[src/rtl/data_mem_ctrl.sv]
// Word-addressed data memory with byte-lane writes and a self-clearing start-up phase.
// Optional bounds checking of byte addresses is enabled by defining DATA_MEM_BOUNDS_CHECK_EN.
// Latency: read data 1 cycle after acceptance. Backpressure: ready=0 only while clearing.
module data_mem_ctrl #(
    parameter int DATA_W = 32,
    parameter int DEPTH  = 64
) (
    input  logic                clk,
    input  logic                rst_n,
    input  logic                req,
    input  logic                we,
    input  logic [31:0]         addr,
    input  logic [DATA_W-1:0]   wdata,
    input  logic [DATA_W/8-1:0] be,
    output logic                ready,
    output logic                rvalid,
    output logic [DATA_W-1:0]   rdata,
    output logic                err
);

    localparam int BW    = DATA_W / 8;
    localparam int OFF_W = $clog2(BW);
    localparam int AW    = $clog2(DEPTH);

    typedef enum logic {
        CLEAR,
        IDLE
    } state_e;

    state_e              state_q, state_d;
    logic [AW-1:0]       cnt_q, cnt_d;
    logic [DATA_W-1:0]   mem_q [DEPTH];

    logic [AW-1:0]       widx;
    logic                acc;
    logic                rd_acc;
    logic                wr_acc;
    logic                oor;
    logic [DATA_W-1:0]   wmerge;

    logic                rvalid_q, rvalid_d;
    logic [DATA_W-1:0]   rdata_q, rdata_d;

    // Upper address bits only matter for the range check; keep lint quiet otherwise.
    logic                unused_addr;
    assign unused_addr = ^addr;

    assign widx   = addr[OFF_W +: AW];
    assign acc    = req & ready;
    assign rd_acc = acc & ~we;
    assign wr_acc = acc & we;

`ifdef DATA_MEM_BOUNDS_CHECK_EN
    assign oor = (addr >= 32'(DEPTH * BW));
`else
    assign oor = 1'b0;
`endif

    always_comb begin
        state_d = state_q;
        cnt_d   = cnt_q;
        ready   = 1'b0;
        case (state_q)
            CLEAR: begin
                cnt_d = cnt_q + 1'b1;
                if (cnt_q == AW'(DEPTH - 1)) begin
                    state_d = IDLE;
                    cnt_d   = '0;
                end
            end
            IDLE: begin
                ready = 1'b1;
            end
        endcase
    end

    always_ff @(posedge clk or negedge rst_n) begin
        if (!rst_n) begin
            state_q <= CLEAR;
            cnt_q   <= '0;
        end else begin
            state_q <= state_d;
            cnt_q   <= cnt_d;
        end
    end

    // Merge enabled byte lanes into the current word so the array sees whole-word writes.
    always_comb begin
        wmerge = mem_q[widx];
        for (int i = 0; i < BW; i++) begin
            if (be[i]) begin
                wmerge[8*i +: 8] = wdata[8*i +: 8];
            end
        end
    end

    always_ff @(posedge clk) begin
        if (state_q == CLEAR) begin
            mem_q[cnt_q] <= '0;
        end else if (wr_acc && !oor) begin
            mem_q[widx] <= wmerge;
        end
    end

    always_comb begin
        rvalid_d = rd_acc;
        rdata_d  = rdata_q;
        if (rd_acc) begin
            rdata_d = oor ? '0 : mem_q[widx];
        end
    end

    always_ff @(posedge clk or negedge rst_n) begin
        if (!rst_n) begin
            rvalid_q <= 1'b0;
            rdata_q  <= '0;
        end else begin
            rvalid_q <= rvalid_d;
            rdata_q  <= rdata_d;
        end
    end

    assign rvalid = rvalid_q;
    assign rdata  = rdata_q;

`ifdef DATA_MEM_BOUNDS_CHECK_EN
    logic err_q, err_d;

    assign err_d = acc & oor;

    always_ff @(posedge clk or negedge rst_n) begin
        if (!rst_n) begin
            err_q <= 1'b0;
        end else begin
            err_q <= err_d;
        end
    end

    assign err = err_q;
`else
    assign err = 1'b0;
`endif

endmodule

[config.mk]
export PLATFORM = asap7
export DESIGN_NAME = data_mem_ctrl
export DESIGN_NICKNAME = d
export VERILOG_FILES = /design/src/rtl/data_mem_ctrl.sv
export SDC_FILE = /design/constraint.sdc
export NUM_CORES = 2
export LEC_CHECK = 0
export BUFFER_PORTS_ARGS = -buffer_cell BUFx2_ASAP7_75t_R
export CAP_MARGIN = 20
export CORE_ASPECT_RATIO = 2
export CORE_MARGIN = 3
export CORE_UTILIZATION = 35
export CORNER = BC
export DETAILED_ROUTE_END_ITERATION = 10
export HOLD_SLACK_MARGIN = 12.0
export PLACE_DENSITY = 0.6
export SLEW_MARGIN = 25
export SYNTH_ARGS = -nofsm -noshare
export SYNTH_HDL_FRONTEND = slang
export SYNTH_SLANG_ARGS = --single-unit
[constraint.sdc]
# times in ps, capacitances in fF
create_clock -name clk -period 905 [get_ports clk]
set_clock_uncertainty 5 [all_clocks]
set_input_delay 181 -clock clk [delete_from_list [all_inputs] [get_ports clk]]
set_output_delay 181 -clock clk [all_outputs]
set_load 3 [all_outputs]
==> results.sh <==
export IMPL_postCtsSetupBuffers=0
export IMPL_wl_per_cell_um=4.73
export IMPL_syn_area_mm2=0.00156
export IMPL_yosysWarnings=1
export IMPL_clock_sinks=2088
export IMPL_busiest_layer="M3"
export IMPL_postLayoutCellArea_mm2=0.00157
export IMPL_worstSetupStartpointType="input pin"
export IMPL_grt_pass1_wl_mm=75.5
export IMPL_setup_viol=0
export IMPL_syn_area_per_cell_um2=0.129
export IMPL_core_mm2=0.00443
export IMPL_min_path_type="reg -> reg"
export IMPL_crit_arrival_ps=737
export IMPL_tns_ps=0
export IMPL_ys_async_sr_fraction=0.0192
export IMPL_rows=348
export IMPL_max_freq_ghz=1.55
export IMPL_outcome="finished, final reports clean"
export IMPL_yosys_area_top_type_share=0.383
export IMPL_grt_start_max_net_pins=96
export IMPL_timing_final_crit_share=0.715
export IMPL_grtUsageTotal=0.121
export IMPL_grt_util_m4=0.0216
export IMPL_insertion_delay_ps=114
export IMPL_period_needed_ps=647
export IMPL_cts_buffer_depth=3
export IMPL_whs_path_depth=2
export IMPL_area_delta_synth_final_pct=0.875
export IMPL_die_y_um=100
export IMPL_cts_max_level=3
export IMPL_place_congestion=0.615
export IMPL_die_w_um=53.2
export IMPL_crit_type="in -> reg"
export IMPL_fillers=20147
export IMPL_dieArea_mm2=0.00533
export IMPL_place_area_mm2=0.00152
export IMPL_via_per_inst=9.95
export IMPL_power_w=0.00706
export IMPL_overflow=0
export IMPL_endpoint_kind="flip-flop"
export IMPL_hpwl_mm=38.3
export IMPL_ys_flop_type="DFFHQNx1"
export IMPL_postCtsHoldBufs=0
export IMPL_start_util=0.352
export IMPL_synthTopCellsByArea="DFFHQNx1, AO221x1, NAND2x1, OA211x2, NOR2x1"
export IMPL_cts_root_buf="BUFx24"
export IMPL_io_pins=107
export IMPL_ys_seq_elements=2088
export IMPL_hold_viol_final=0
export IMPL_reg2reg_depth=7
export IMPL_nNetsFinal=11255
export IMPL_tightest_slew_ps=272
export IMPL_holdWs_ps=39.9
export IMPL_cp_required_ps=995
export IMPL_ys_types=39
export IMPL_p_leak_nw=1050
export IMPL_ant_nets=0
export IMPL_synth_cells=12046
export IMPL_max_vdd_ir_drop_mv=2.61
export IMPL_port_buffers=79
export IMPL_synth_top_area_cell="DFFHQNx1"
export IMPL_drc=0
export IMPL_path_max_fanout=73
export IMPL_layout_common_cells="DFFHQNx1, AO221x1, NAND2x1"
export IMPL_drt_total_wl_mm=57.4
export IMPL_seq_area_frac_synth=0.393
export IMPL_via_count=120722
export IMPL_powerDensity_mw_per_mm2=4500
export IMPL_drt_pass1_iter_count=8
export IMPL_grt_pass1_vias=99928
export IMPL_grt_use_m3=0.286
export IMPL_layout_commonest_cell="DFFHQNx1"
export IMPL_cts_resized=0
export IMPL_drive_above_1_share=0.269
export IMPL_numCtsBuffers=91
export IMPL_timing_slew_headroom=0.150
export IMPL_cts_tree="built"
export IMPL_use_m2=0.213
export IMPL_diodes=0
export IMPL_drt_iter0_drc=5192
export IMPL_maxCapViolations=0
export IMPL_path_clk_slew_ps=15
export IMPL_rsz0062_at_grt="no"
export IMPL_drv_slew=0
[flip-flops by register name, summed over array words and instances (netlist names)]
name     flops
state_q      1
mem_q     2048
cnt_q        6
rvalid       1
rdata       32
[cell type report]
cell class	count	area [um2]	share of cell area
clock buffers	142	49.6	0.0316
clock inverters	25	2.73	0.00174
inverters	944	41.5	0.0264
multi-input cells	7691	804	0.512
flip-flops and latches	2088	612	0.390
well taps	871	25.4	0.0162
tie cells	41	1.79	0.00114
repair buffers	326	33.7	0.0215
[per-layer routing]
metal | up-vias | wire length (um)
M1 | 40797 | -
M2 | 69054 | 15900
M3 | 9540 | 31200
M4 | 1303 | 5480
M5 | 18 | 4660
M6 | 10 | 14
M7 | - | 99
[worst max-delay path, cell delays in order]
cell,delay (ps)
BUFx8,20
BUFx3,55
BUFx6f,38
AND2x2,59
AO33x2,39
OR4x1,28
AND4x1,33
AO221x2,50
BUFx3,43
OA21x2,31
[path summary, 6_finish.rpt]
kind / startpoint / end / slack [ps]
min: mem_q[59][19]$_DFFE_PP_ / mem_q[59][19]$_DFFE_PP_ / 40
min reg2reg: mem_q[59][19]$_DFFE_PP_ / mem_q[59][19]$_DFFE_PP_ / 40
max: addr[2] / mem_q[41][9]$_DFFE_PP_ / 258
max reg2reg: state_q$_DFF_PN0_ / mem_q[58][15]$_DFFE_PP_ / 369
max in group asynchronous: rst_n / cnt_q[2]$_DFFE_PN0N_ / 733
min in group asynchronous: rst_n / rdata[8]$_DFFE_PN0P_ / 85
[power by group]
| part | internal (W) | total, W | switching (W) |
|---|---|---|---|
| Sequential | 0.00344 | 0.00344 | 0.00000167 |
| Clock | 0.00166 | 0.00296 | 0.00130 |
| Combinational | 0.000221 | 0.000661 | 0.000439 |
[cells by family (layout without fill, tap and decap cells)]
| group | count (synthesis) | count (layout) | share of synthesized area |
|---|---|---|---|
| simple gates | 3992 | 3992 | 0.225 |
| flops | 2088 | 2088 | 0.393 |
| buf+inv | 2265 | 1437 | 0.0913 |
| xor+xnor | 5 | 5 | 0.000515 |
| other cells | 2 | 41 | 0.0000562 |
| compound gates | 3694 | 3694 | 0.290 |
[through the flow]
stage	setup slack [ps]	cells	util
global route	271	12128	0.355
detailed placement	172	11952	0.342
finish	258	12128	0.355
floorplan	462	12085	-
CTS	318	12119	0.354
global placement	177	11948	0.342
[synthesized netlist by cell type (2+ instances only)]
cell and number:
AND2x4 13, AND2x2 898, AND3x1 361, OR3x1 333, OR5x1 5, NAND2x1 1292
AO32x1 27, OR4x1 20, AO22x1 3, INVx2 2, OA33x2 58, AO211x2 3
OR3x2 2, BUFx4f 6, OR2x2 102, AO33x2 28, INVx1 942, BUFx2 1055
NOR2x1 955, BUFx3 254, AO21x1 648, OAI21x1 9, XNOR2x2 4, AOI211x1 12
DFFASRHQNx1 40, OA21x2 438, AND4x1 11, BUFx6f 5, DFFHQNx1 2048, OA211x2 935
AOI21x1 87, AO221x1 1443
Note: power is estimated with default switching activity, not from simulation.
